`src/rtl/bcd_if.sv`:
```
// Operand/result bundle for one registered BCD digit adder.
interface bcd_if;
  logic [3:0] A;
  logic [3:0] B;
  logic       Ci;
  logic [3:0] S;
  logic       Cb;
  logic       Err;

  // Driver side: supplies operands, observes the registered result.
  modport master (
    output A,
    output B,
    output Ci,
    input  S,
    input  Cb,
    input  Err
  );

  // Adder side: consumes operands, returns the registered result.
  modport slave (
    input  A,
    input  B,
    input  Ci,
    output S,
    output Cb,
    output Err
  );
endinterface

```
`src/rtl/bcd.sv`:
```
// Single-digit registered BCD adder: S/Cb = decimal units/carry of A+B+Ci,
// with Err flagging non-BCD operands. One-cycle latency, one add per cycle.
module bcd (
  input  logic  clk,
  input  logic  rst_n,
  bcd_if.slave  bus
);

  logic [4:0] sum;
  logic [4:0] sum_adj;
  logic       invalid;
  logic [3:0] s_d, s_q;
  logic       cb_d, cb_q;
  logic       err_d, err_q;

  // Binary sum, decimal correction and operand validation.
  always_comb begin
    sum     = {1'b0, bus.A} + {1'b0, bus.B} + {4'd0, bus.Ci};
    // +6 skips the six unused codes; the 5-bit compare also catches 16..19.
    sum_adj = sum + 5'd6;
    invalid = (bus.A > 4'd9) || (bus.B > 4'd9);
    s_d     = sum[3:0];
    cb_d    = 1'b0;
    err_d   = 1'b0;
    if (invalid) begin
      s_d   = 4'd0;
      cb_d  = 1'b0;
      err_d = 1'b1;
    end else if (sum > 5'd9) begin
      s_d   = sum_adj[3:0];
      cb_d  = 1'b1;
    end
  end

  // Result register; async reset discards any pending result.
  always_ff @(posedge clk or negedge rst_n) begin
    if (!rst_n) begin
      s_q   <= 4'd0;
      cb_q  <= 1'b0;
      err_q <= 1'b0;
    end else begin
      s_q   <= s_d;
      cb_q  <= cb_d;
      err_q <= err_d;
    end
  end

  assign bus.S   = s_q;
  assign bus.Cb  = cb_q;
  assign bus.Err = err_q;

endmodule

```
`src/flat_wrapper.sv`:
```
// flat-port wrapper written by rule: the top's interface ports become plain ports
module bcd_flat 
  (clk, rst_n, bus_A, bus_B, bus_Ci, bus_S, bus_Cb, bus_Err);
  bcd_if bus_i ();
  input  logic clk;
  input  logic rst_n;
  input wire logic [$bits(bus_i.A)-1:0] bus_A;
  input wire logic [$bits(bus_i.B)-1:0] bus_B;
  input wire logic [$bits(bus_i.Ci)-1:0] bus_Ci;
  output wire logic [$bits(bus_i.S)-1:0] bus_S;
  output wire logic [$bits(bus_i.Cb)-1:0] bus_Cb;
  output wire logic [$bits(bus_i.Err)-1:0] bus_Err;
  assign bus_i.A = bus_A;
  assign bus_i.B = bus_B;
  assign bus_i.Ci = bus_Ci;
  assign bus_S = bus_i.S;
  assign bus_Cb = bus_i.Cb;
  assign bus_Err = bus_i.Err;
  bcd u_core (.clk(clk), .rst_n(rst_n), .bus(bus_i));
endmodule
```
`config.mk`:
```
export PLATFORM = ihp-sg13g2
export DESIGN_NAME = bcd_flat
export DESIGN_NICKNAME = d
export VERILOG_FILES = /design/src/rtl/bcd_if.sv /design/src/rtl/bcd.sv /design/src/flat_wrapper.sv
export SDC_FILE = /design/constraint.sdc
export NUM_CORES = 1
export LEC_CHECK = 0
export ABC_AREA = 0
export BUFFER_PORTS_ARGS = -buffer_cell sg13g2_buf_1
export CAP_MARGIN = 20
export CORE_AREA = 20 20 83 86
export CTS_CLUSTER_DIAMETER = 50
export DETAILED_ROUTE_END_ITERATION = 6
export DIE_AREA = 0 0 103 106
export HOLD_SLACK_MARGIN = 0.12
export RECOVER_POWER = 25
export SLEW_MARGIN = 20
export SYNTH_ARGS = -nofsm -noshare
export SYNTH_HDL_FRONTEND = slang
export SYNTH_SLANG_ARGS = --single-unit
```
`constraint.sdc`:
```
create_clock -name clk -period 1.06 [get_ports clk]
set_input_delay 0.212 -clock clk [delete_from_list [all_inputs] [get_ports clk]]
set_output_delay 0.212 -clock clk [all_outputs]
set_load 0.05 [all_outputs]
```
Yosys cells after proc, flatten, opt, wreduce, memory -nomap -nowiden. Index checks and enable logic that the tools add are counted.

Equal/unequal tests: 0. Magnitude comparators: 3. Multipliers: 0. Reductions and logical operators: 1. Shifts and indexed selects: 0. Div/mod/pow operators: 0. Mux-type cells: 5. Add/subtract/negate cells: 3. Bitwise gates (word level): 0.

Operators with widths (count): > comparator 4 bit (second input constant) (2); two-way mux 4 bit (2); adder 4 x 4 -> 5 bit (1); adder 5 x 1 -> 5 bit (1); > comparator 5 x 4 -> 1 bit (second input constant) (1); adder 4 x 3 -> 4 bit (second input constant) (1); two-way mux 1 bit (3); logical OR 1 bit (1).

Flip-flop bits (word level): 6. Memories kept: 0. Bits of input ports: 11. Bits in read-only memories: 0. Memory bits (writable): 0. Word-level logic and storage cells: 15. Latch bits: 0.

Depth between registers and ports, before layout. Gate-level depths: netlist of run 1.

Depth in word-level cells: 5. Gate-level depth with buffers: 7. Gate-level depth less buffers: 6.

Least setup slack after synthesis of run 1. No wires, ideal clock.

Kind: input -> register. Start: input bus_B[0]. End: register u_core.s_q[2] (netlist: u_core.bus.S[2]). Path slack: -7 ps. Setup time: 127 ps. Buffers on the path: 0. Arrival: 940 ps. Cell stages on the path: 6. Cells stage by stage: a21o_1 -> nand2b_2 -> xnor2_1 -> a21oi_2 -> a221oi_1 -> a21oi_1.

Longest elaborated chain between the ends: 5. Elaborated cells between the ends (all ways): 8. Those cells by class: add/sub (3); order compare (2); mux (2); reduce/logical (1).

RTL lines: start: declaration (RTL line flat_wrapper.sv:8) `input wire logic [$bits(bus_i.B)-1:0] bus_B;`; adder 4 x 4 -> 5 bit (RTL line bcd.sv:18) `sum = {1'b0, bus.A} + {1'b0, bus.B} + {4'd0, bus.Ci};`; adder 5 x 1 -> 5 bit (RTL line bcd.sv:18); adder 4 x 3 -> 4 bit or > comparator 5 x 4 -> 1 bit (tied branches) (RTL line bcd.sv:20, bcd.sv:29); two-way mux 4 bit (RTL line bcd.sv:29) `end else if (sum > 5'd9) begin`; two-way mux 4 bit * (RTL line bcd.sv:25) `if (invalid) begin`; net u_core.s_d[2] (RTL line bcd.sv:12) `logic [3:0] s_d, s_q;`; end signal: assignment (RTL line bcd.sv:38) `s_q <= 4'd0;`; end signal: assignment (RTL line bcd.sv:42) `s_q <= s_d;`; end: declaration (RTL line bcd.sv:12).

Mark *: on every way through the listed nets, which the timed path passes. The rest lies on a longest branch.

Final worst setup path of run 1.
Start: input bus_A[0]. End: register u_core.s_q[3] (netlist: u_core.bus.S[3]).

Longest elaborated chain between the ends: 5. Elaborated cells between the ends (all ways): 8. Those cells by class: add/sub (3); order compare (2); mux (2); reduce/logical (1).

RTL lines: start: declaration (RTL line flat_wrapper.sv:7) `input wire logic [$bits(bus_i.A)-1:0] bus_A;`; adder 4 x 4 -> 5 bit (RTL line bcd.sv:18); adder 5 x 1 -> 5 bit (RTL line bcd.sv:18); adder 4 x 3 -> 4 bit or > comparator 5 x 4 -> 1 bit (tied branches) (RTL line bcd.sv:20, bcd.sv:29); two-way mux 4 bit (RTL line bcd.sv:29); two-way mux 4 bit * (RTL line bcd.sv:25); net u_core.s_d[3] (RTL line bcd.sv:12).

Marks and branches as above.

==> results of run 1 <==
-- how the worst min path moves through the flow --
stage | startpoint | endpoint | cells past startpoint
finish | bus_A[0] | u_core.bus.S[0]$_DFF_PN0_ | 4
global route | bus_A[0] | u_core.bus.S[0]$_DFF_PN0_ | 4
CTS | rst_n | u_core.bus.S[0]$_DFF_PN0_ | 1
detailed placement | rst_n | u_core.bus.S[0]$_DFF_PN0_ | 1
global placement | rst_n | u_core.bus.Err$_DFF_PN0_ | 1
floorplan | rst_n | u_core.bus.Cb$_DFF_PN0_ | 0
-- critical path, delay by kind of cell --
| kind | cells | cell delay (ns) |
|---|---|---|
| buffers and inverters | 4 | 0.29 |
| xor gates and xnor gates | 1 | 0.10 |
| AOI/OAI and AO/OA | 3 | 0.31 |
| and+or+nand+nor | 2 | 0.11 |
-- flip-flops by register name (all words and copies together) (netlist names) --
register        cells
u_core.bus.Cb       1
u_core.bus.S        4
u_core.bus.Err      1
-- repair_timing --
item | in CTS | in global routing
setup buffers | 0 | 6
setup endpoints to repair | 0 | 4
hold endpoints to repair | 0 | 0
resized for setup | 0 | 14
-- cell usage in the layout (no fill, tap or decap), types with 2 or more instances in the layout --
master,n
sg13g2_buf_1,44
sg13g2_a21oi_1,12
sg13g2_o21ai_1,9
sg13g2_nand2_1,7
sg13g2_nor2_1,7
sg13g2_buf_2,7
sg13g2_xnor2_1,6
sg13g2_dfrbpq_1,6
sg13g2_inv_1,4
sg13g2_nand3_1,4
sg13g2_a221oi_1,3
sg13g2_nand2_2,2
sg13g2_nor2_2,2
sg13g2_or2_1,2
sg13g2_nand3b_1,2
sg13g2_nand2b_1,2
sg13g2_and4_1,2
sg13g2_buf_8,2
-- through the flow --
| step | area [µm²] | worst slack (ns) | hold WS [ns] | std cells | setup TNS (ns) |
|---|---|---|---|---|---|
| after floorplan | 1043 | 0.004197 | 0.3090 | 83 | 0 |
| after detailed placement | 1363 | -0.1370 | 0.5062 | 127 | -0.4682 |
| after global placement | 1363 | -0.1147 | 0.5008 | 127 | -0.3711 |
| after CTS | 1390 | 0.009589 | 0.3609 | 130 | 0 |
| after global routing | 1515 | -0.01740 | 0.3373 | 135 | -0.04603 |
| final | 1515 | 0.05250 | 0.3278 | 135 | 0 |
-- layout make-up --
cell class	count	area, µm²	share of cell area
Sequential cell	6	293.9	0.1940
Clock buffer	3	27.22	0.01796
Inverter	4	21.77	0.01437
Multi-Input combinational cell	71	723.9	0.4778
Timing Repair Buffer	51	448.2	0.2958
-- where the power goes --
part / internal, mW / switching [mW]
Clock: 0.0554 / 0.0459
Sequential: 0.332 / 0.00233
Combinational: 0.105 / 0.151
-- cells by family (layout without fill, tap and decap cells) --
kind of cell / Yosys count / after routing
compound gates: 27 / 27
xor+xnor: 7 / 7
buf+inv: 6 / 58
flops: 6 / 6
simple gates: 37 / 37
-- layer usage --
layer | track usage | up-vias | wire [µm]
Metal1 | - | 404 | -
Metal4 | 0 | 0 | 73
Metal2 | 0.09701 | 336 | 1494
Metal5 | 0 | - | 0
Metal3 | 0.04773 | 13 | 1064
==> run summary, run 1 <==
The flow ran to the end, and the final reports show no timing, DRC or antenna violations. The total standard cell area after synthesis was 1043 µm². Setup violations remaining at the end of the flow were counted as 0. The critical path's slowest cell was sg13g2_a21o_1. The number of antenna diodes in the final layout is 0. The share of cells above drive strength 1 came out at 0.1333. The class of the most critical setup path is in2reg. At the worst endpoint, the arrival time is 1.03 ns. The tools report the critical path endpoint as u_core.bus.S[3]$_DFF_PN0_. The cell count after synthesis came out at 83.

The tools report the endpoint required time on the critical path as 1.08 ns. The final max-slew violation count came out at 0. The tools report the category of the worst setup path capture point as a register. The wire-length estimate of the detail-placed layout is 2134 µm. The completed layout was analyzed and its total power is 0.6910 mW. The most critical setup path has its startpoint at bus_A[0]. The number of rows created at floorplan was 16; the count of nets after finishing was 148. The synthesized-area fraction occupied by and/or/nand/nor cells works out to 0.3235.

Ranked by total cell area, the synthesized netlist is headed by sg13g2_dfrbpq_1, sg13g2_a21oi_1, sg13g2_xnor2_1. After detailed routing, the average wire length per cell comes to 19.50 µm. For this run, the leading register cell type out of synthesis is sg13g2_dfrbpq_1. Counting every net in the synthesized netlist gives 94.

The fraction of synthesized cell area taken by the top area cell type works out to 0.2817. The tools report the final routed wirelength across all metal layers as 2632 µm. The via total after detailed routing is 753, and the share of the synthesized area in compound gates (AO/OA/AOI/OAI) is 0.2608. The area share of xor/xnor cells in the synthesized design is 0.09739, and the global-route usage over all layers is 0.03429. The path category of the worst min-delay check is in2reg. Number of warnings issued by yosys: 1. Dividing total power by cell area gives a power density of 456.1 nW/µm². The run gives 17 as the I/O pin count.

The first global-routing pass estimated 4248 µm of wire. Number of buffers inserted for hold repair after clock tree synthesis: 0. For the maximum level of the CTS H-tree, the log shows 1.

For the placer congestion estimate, the log shows 0.4963. The logs give 2 for the largest buffer count on any clock path and 257 for the number of filler instances in the final layout. Traced cell by cell, the critical path runs through buf_16, a21o_1, nand2b_2, buf_1, buf_1, buf_1, nand2_1, xnor2_1, a22oi_1, a21oi_1.

By area, the combinational part of the netlist is dominated by simple AND/OR/NAND/NOR gates. The largest total area in the synthesized netlist belongs to sg13g2_dfrbpq_1. The number of max-fanout violations in the final report came out at 0. In this run, CTS created clock tree buffers numbering 3. The tools report the clock root buffer master as sg13g2_buf_2. Setup repair after global routing could not meet its margin everywhere. Relative to the synthesized area, the layout overhead comes to 45.22%. Across the VDD grid, the largest voltage drop is 0.8714 mV. The mux contribution to synthesized area works out to 0. Summed over all cells, the static leakage comes to 147.3 nW. The remaining global-route overflow is 0, and the first-pass iteration count of the detailed router is 4. The initial core utilization was 0.2764. The tool flagged a number of max-cap violations equal to 0. STA classifies the critical path startpoint as an input pin. The die is 103 µm wide. The remaining antenna violation count was 0; the number of vias per cell was 5.578.

The worst max-slew margin expressed relative to the limit is 0.9078, and the period utilization is 0.9505. TritonCTS built the clock tree. The initial antenna violation count is 0. By count the netlist is led by sg13g2_a21oi_1, sg13g2_nand2_1, sg13g2_o21ai_1. The most repeated cell in the gate-level netlist after synthesis was sg13g2_a21oi_1. Static timing analysis puts the maximum clock frequency at 0.9926 GHz. The most frequent cell on the critical path was sg13g2_buf_1.

For this design, the sink count on the clock tree is 6. On the worst path, the slowest cell contributes a delay of 0.14 ns. The number of global-route vias before repair is 739, and the shortest period the worst path allows is 1.007 ns. After clock tree synthesis, the clock-pin slew on the worst setup and hold paths is 0.04 ns.

In this run the worst path has a maximum fanout of 3. For the number of design rule violations left after detail routing, the log shows 0. The total die area was 10920 µm²; the area inside the core boundary was 3774 µm². The final core area utilization was 0.4014; the synthesized area per cell was 12.57 µm². The sequential area share after synthesis came out at 0.2817. For the pin with the worst max-slew slack, the measured transition is 0.2311 ns.

For the number of DRC violations after detailed-routing iteration 0, the log shows 61. Entering global routing, the biggest net connects 7 pins. The tools report the total number of tap cells as 0. Unique cell type count in the Yosys netlist: 27.

Hold violation count in the final report: 0. Port buffering added 16 buffers. The floorplan die height works out to 106 µm.

Number of storage elements in the synthesis netlist: 6.
(Power assumes the default switching activity.)
==> run 2: changes to the inputs <==
--- a/config.mk
+++ b/config.mk
@@ -9,6 +9,7 @@
 export BUFFER_PORTS_ARGS = -buffer_cell sg13g2_buf_1
 export CAP_MARGIN = 20
 export CORE_AREA = 20 20 83 86
+export CTS_BUF_LIST = sg13g2_buf_8
 export CTS_CLUSTER_DIAMETER = 50
 export DETAILED_ROUTE_END_ITERATION = 6
 export DIE_AREA = 0 0 103 106
==> run 2 against run 1 <==
  * Design area grew 7.9%
  * First-iteration DRC count grew 69%
  * Sequential power is essentially flat
  * Critical path depth shrank 2
  * Setup slack lost 0.046 ns
  * Non-clock buffer count grew 2
  * Global-route usage is essentially flat
  * Power grew 28%
  * Via count grew 6.2%
  * Clock power grew to 2.7 times the previous value
  * Critical path type unchanged
  * Largest power group unchanged
==> run summary, run 2 (synthesis gave the netlist of run 1 again) <==
The number of vias per cell works out to 5.839 (+4.7%). The number of maximum-capacitance constraint violations came out at 0 (unchanged). The run gives 0.4963 (unchanged) as the placer congestion estimate. The maximum level of the CTS H-tree is 1 (unchanged).

The CTS clock-pin slew for the worst setup and hold paths is 0.02 ns (-0.02 ns), and the worst max-slew margin expressed relative to the limit is 0.9076 (about the same). The tools report the area inside the core boundary as 3774 µm² (unchanged). The first-pass GRT wire length was 4284 µm (+0.85%).

The global-route usage over all layers came out at 0.03458 (+0.0002890). The path class of the tightest hold or removal check is in2reg. The largest vdd supply drop was 0.9133 mV (+4.8%); the number of rows created at floorplan was 16 (unchanged). The total negative slack came out at 0 ns (unchanged). The total number of tap cells was 0 (unchanged). The run gives 0.006948 ns (-0.04555 ns) as the final setup slack of the worst path.

The signal on the critical path passes through buf_16, a21o_1, nand2b_2, xnor2_1, buf_1, a21oi_1, o21ai_1, a21oi_1. The final hold slack came out at 0.3581 ns (+0.03031 ns). For the remaining global-route overflow, the log shows 0 (unchanged). The endpoint required time on the critical path was 1.05 ns (-0.03 ns). The layout overhead on the synthesized area is 56.70%, and the power density over the cells is 539.5 nW/µm² (+18%). The remaining antenna violation count is 0 (unchanged), and the pre-CTS worst setup slack is -0.1370 ns (unchanged). The number of input and output port buffers inserted works out to 16 (unchanged). The logs give 4 (unchanged) for the first-pass iteration count of the detailed router and 10920 µm² (unchanged) for the total die area. The run gives 103 (+69%) as the number of DRC violations after detailed-routing iteration 0. TritonCTS built the clock tree. Shortest period the worst path allows: 1.053 ns (+0.04555 ns).

STA classifies the critical path startpoint as an input pin. The run gives 0 (unchanged) as the final max-slew violation count. The run gives 0 (unchanged) as the total of endpoints with negative setup slack in the final report. The commonest non-fill, non-tap cell in the layout was sg13g2_buf_1. The number of flip-flops in the largest register is 4 (unchanged), and the delay of the slowest critical-path stage is 0.20 ns (+0.06 ns). The final non-filler cell total is 137 (+1.5%). For the number of sinks driven by the clock tree, the log shows 6 (unchanged). The I/O pin count is 17 (unchanged), and the share of cells above drive strength 1 is 0.1752 (+0.04185). The width of the die was 103 µm (unchanged).

The logs give 150 (+1.4%) for the count of nets after finishing and 0 (unchanged) for the hold violation count in the final report. Class of the most critical setup path: in2reg. The tools report the static power due to leakage as 143.6 nW (-2.5%).

For the final routed wirelength across all metal layers, the log shows 2775 µm (+5.4%). The period utilization was 0.9934 (+0.04297). The library cells used most frequently in the layout, excluding fill and tap cells, are sg13g2_buf_1, sg13g2_a21oi_1, sg13g2_o21ai_1. On the critical path, the stage with the largest delay is an instance of sg13g2_xnor2_1.

The run gives 2134 µm (unchanged) as the detailed placement HPWL. CTS placed an instance of sg13g2_buf_8 at the clock tree root. The data arrival time at the worst-slack endpoint was 1.04 ns (about the same); the number of design rule violations left after detail routing was 0 (unchanged).

Setup repair after global routing could not meet its margin everywhere. The number of buffers inserted for hold repair after clock tree synthesis is 0 (unchanged). The number of placed instances, taps included was 127 (unchanged); the via total after detailed routing was 800 (+6.2%).

The largest fanout on the critical path is 5 (+2), and the clock buffer count from CTS is 3 (unchanged). Among the stages of the critical path, the cell type that occurs most often is sg13g2_a21oi_1. The initial antenna violation count was 0 (unchanged); the initial core utilization was 0.2764 (unchanged). The worst setup path is captured at a register.

The total inserted antenna cells was 0 (unchanged); the number of max-fanout violations in the final report was 0 (unchanged). The largest buffer count on any clock path is 2 (unchanged). The routed length per instance is 20.26 µm (+3.9%). The pin count of the biggest net entering global routing was 7 (unchanged); the maximum clock rate was 0.9496 GHz (-4.3%). The flow ran to the end, and the final reports show no timing, DRC or antenna violations.

The number of global-route vias before repair was 754 (+2.0%). Actual slew at the worst max-slew pin: 0.2316 ns (+0.0005136 ns). The floorplan die height was 106 µm (unchanged).
-- run 2: critical path: cells and delay by family --
family / cells / cell delay [ns]
buffers and inverters: 2 / 0.19
AO/OA/AOI/OAI: 4 / 0.38
AND/OR/NAND/NOR: 1 / 0.06
XOR/XNOR: 1 / 0.20
-- run 2: worst paths after layout --
path	start	end	slack, ns	cells after the start
min in group asynchronous	rst_n	u_core.bus.S[0]$_DFF_PN0_	0.38	1
setup / recovery	bus_B[0]	u_core.bus.Cb$_DFF_PN0_	0.007	8
hold / removal	bus_A[0]	u_core.bus.S[0]$_DFF_PN0_	0.36	4
max in group asynchronous	rst_n	u_core.bus.S[1]$_DFF_PN0_	0.66	1
-- run 2: routing by layer --
layer	part of all wire	global-route usage	routed length (µm)
Metal2	0.56	0.09517	1564
Metal3	0.40	0.04872	1112
Metal4	0.036	0.001839	99
Metal5	0	0	0
-- run 2: final cells by class --
type	count	area, µm²
clock buffers	3	70.76
fillers	245	2139
inverters	4	21.77
multi-input cells	71	743.9
flip-flops and latches	6	293.9
repair buffers	53	504.4
-- run 2: per-stage QoR --
| stage | utilization | area [µm²] | power [mW] |
|---|---|---|---|
| CTS | 0.3870 | 1461 | 0.8421 |
| finish | 0.4332 | 1635 | 0.8820 |
| global placement | 0.3611 | 1363 | 0.5605 |
| global route | 0.4332 | 1635 | 0.9191 |
| detailed placement | 0.3611 | 1363 | 0.5647 |
| floorplan | - | 1043 | 0.4785 |
-- run 2: repair_timing --
action	4_1_cts	5_1_grt
setup endpoints to repair	2	4
pin swaps	6	20
setup buffers	2	7
resized for setup	5	15
-- run 2: where the power goes --
group          internal [mW]  switching [mW]
combinational          0.115           0.160
sequential             0.333         0.00222
clock                  0.207          0.0634
==> run 3: changes to the inputs <==
--- a/config.mk
+++ b/config.mk
@@ -9,12 +9,14 @@
 export BUFFER_PORTS_ARGS = -buffer_cell sg13g2_buf_1
 export CAP_MARGIN = 20
 export CORE_AREA = 20 20 83 86
-export CTS_BUF_LIST = sg13g2_buf_8
+export CTS_BUF_LIST = sg13g2_buf_2
 export CTS_CLUSTER_DIAMETER = 50
 export DETAILED_ROUTE_END_ITERATION = 6
 export DIE_AREA = 0 0 103 106
 export HOLD_SLACK_MARGIN = 0.12
+export PLACE_DENSITY = 0.48
 export RECOVER_POWER = 25
+export REMOVE_ABC_BUFFERS = 1
 export SLEW_MARGIN = 20
 export SYNTH_ARGS = -nofsm -noshare
 export SYNTH_HDL_FRONTEND = slang
==> run 3 against run 2 <==
  * Sequential cell count unchanged
  * Count of clock-buffer cells in the layout did not move
  * Utilization is 3.4 points lower
  * Power down 22%
  * Critical path type unchanged
  * Largest cell class unchanged
  * Highest routed layer unchanged
==> run summary, run 3 (synthesis gave the netlist of run 1 again) <==
Total inserted antenna cells: 0 (unchanged). The CTS clock-pin slew for the worst setup and hold paths was 0.04 ns (+0.02 ns). Setup repair after global routing could not meet its margin everywhere. The run gives 0.2764 (unchanged) as the initial core utilization. The tools report the final hold slack as 0.3370 ns (-0.02107 ns).

The Metal2 usage in global routing is 0.08184 (-0.01333). The routing layer with the top usage in global route was Metal2. The number of flip-flops in the largest register is 4 (unchanged). For the remaining antenna violation count, the log shows 0 (unchanged). The class of the most critical setup path was in2reg. The power density over the cells came out at 457.2 nW/µm² (-15%). The logs give 149 (-0.67%) for the count of nets after finishing and 1348 µm² (-1.1%) for the area of placed instances. The clock buffer count from CTS was 3 (unchanged); the width of the die was 103 µm (unchanged). Worst max-slew margin expressed relative to the limit: 0.9104 (+0.002717).

The run gives 2470 µm (-11%) as the final routed wirelength across all metal layers. The library cell used most frequently in the layout, excluding fill and tap cells, is sg13g2_buf_1. The tools report the Metal4 track utilization from global routing as 0 (-0.001839). Hold violation count in the final report: 0 (unchanged). The logs give 4 (unchanged) for the first-pass iteration count of the detailed router and 0.3990 (-0.03413) for the final core area utilization.

The maximum clock rate came out at 0.9842 GHz (+3.6%). The run finished with clean final reports. The logs give 0 (unchanged) for the number of design rule violations left after detail routing and 59 (-43%) for the number of DRC violations after detailed-routing iteration 0. The run gives 0 (unchanged) as the total number of tap cells. The placer congestion estimate is 0.4951 (-0.24%).

In this design, the critical path's most frequently occurring cell is sg13g2_buf_1. The detailed placement HPWL came out at 2012 µm (-5.7%). The floorplan die height works out to 106 µm (unchanged). The tools report the maximum level of the CTS H-tree as 1 (unchanged).

The number of vias per cell works out to 5.360 (-8.2%). The tools report the area inside the core boundary as 3774 µm² (unchanged). The final instance area is 1506 µm² (-7.9%), and the number of input and output port buffers inserted is 16 (unchanged).

The data arrival time at the worst-slack endpoint is 1.03 ns (about the same), and the endpoint required time on the critical path is 1.08 ns (+0.03 ns). Number of rows created at floorplan: 16 (unchanged). The routed length per instance is 18.16 µm (-10%), and the total die area is 10920 µm² (unchanged). The worst setup path is launched from an input pin. The largest fanout on the critical path works out to 4 (-1). For the final max-slew violation count, the log shows 0 (unchanged). The static power due to leakage came out at 147.2 nW (+2.5%).

TritonCTS built the clock tree. The number of max-fanout violations in the final report is 0 (unchanged). The signal on the critical path passes through buf_1, buf_2, nand2_2, buf_1, and2_2, buf_1, a21oi_1, a221oi_1, a21oi_1. For the pin count of the biggest net entering global routing, the log shows 7 (unchanged).

The shortest period the worst path allows was 1.016 ns (-0.03702 ns). The global-route usage over all layers is 0.03160 (-0.002986). The largest vdd supply drop is 0.9905 mV (+8.5%).

For the first-pass GRT wire length, the log shows 4017 µm (-6.2%). The remaining global-route overflow came out at 0 (unchanged). The clock root buffer master is sg13g2_buf_2. The delay of the slowest critical-path stage is 0.15 ns (-0.05 ns). The slowest stage of the critical path is the sg13g2_a221oi_1 cell. The overall power of the completed layout is 0.6885 mW (-22%), and the number of sinks driven by the clock tree is 6 (unchanged).

The I/O pin count is 17 (unchanged), and the period utilization is 0.9585 (-0.03493). The logs give 0.04937 (+0.0006583) for the Metal3 layer usage reported by global route and 0 (unchanged) for the initial antenna violation count. The share of cells above drive strength 1 works out to 0.1250 (-0.05018).

The tightest min-delay check is of the in2reg type. The number of global-route vias before repair came out at 742 (-1.6%). The category of the worst setup path capture point was a register. Actual slew at the worst max-slew pin: 0.2248 ns (-0.006812 ns).

The via total after detailed routing was 729 (-8.9%). Compared with the post-synthesis result, the final layout area differs by 44.35%. Number of buffers inserted for hold repair after clock tree synthesis: 0 (unchanged). The number of maximum-capacitance constraint violations was 0 (unchanged).

For the largest buffer count on any clock path, the log shows 2 (unchanged). In the layout the commonest cells are sg13g2_buf_1, sg13g2_a21oi_1, sg13g2_o21ai_1. Total of endpoints with negative setup slack in the final report: 0 (unchanged). The total negative slack is 0 ns (unchanged).
run 3: cell count changes in the layout (fill, tap and decap cells not counted):
cell / previous run / this run
sg13g2_buf_8: 5 / 1
sg13g2_buf_1: 43 / 46
sg13g2_a21oi_1: 11 / 12
sg13g2_a21oi_2: 2 / 1
sg13g2_buf_16: 2 / 1
sg13g2_buf_2: 6 / 7
sg13g2_nor2_1: 6 / 7
sg13g2_nor2_2: 3 / 2
sg13g2_nor4_1: 0 / 1
sg13g2_nor4_2: 1 / 0
run 3: worst max-delay path: cells and delay by family:
kind	cells	cell delay, ns
AND/OR/NAND/NOR	2	0.18
AO/OA/AOI/OAI	3	0.30
buffers and inverters	4	0.33
run 3: where the power goes:
group / internal, mW / switching, mW
registers: 0.332 / 0.00256
logic: 0.103 / 0.150
clock network: 0.0554 / 0.0446
total: 0.491 / 0.198
run 3: final timing paths:
check | depth (start not counted) | to | from
max in group asynchronous | 1 | u_core.bus.S[2]$_DFF_PN0_ | rst_n
worst max-delay path | 9 | u_core.bus.S[3]$_DFF_PN0_ | bus_A[1]
worst min-delay path | 4 | u_core.bus.S[0]$_DFF_PN0_ | bus_A[0]
min in group asynchronous | 1 | u_core.bus.Err$_DFF_PN0_ | rst_n
run 3: what timing repair did:
item / 4_1_cts / 5_1_grt
resized for setup: 1 / 11
pin swaps: 6 / 10
setup buffers: 1 / 7
endpoints found under the setup margin: 2 / 4
run 3: layout make-up:
cell class | count | area [µm²]
timing repair buffer | 52 | 439.1
clock buffer | 3 | 27.22
multi-input combinational | 71 | 723.9
sequential | 6 | 293.9
fill | 261 | 2268
inverter | 4 | 21.77
run 3: per-stage QoR:
stage | setup slack, ns | std cells
floorplan | -0.006953 | 81
global placement | -0.1416 | 125
detailed placement | -0.1768 | 125
CTS | 0.0002310 | 129
global route | -0.01587 | 136
finish | 0.04397 | 136
run 3: per-layer routing:
layer	wire length [µm]	up-vias
Metal4	19	0
Metal2	1348	319
Metal1	-	404
Metal5	0	-
Metal3	1103	6
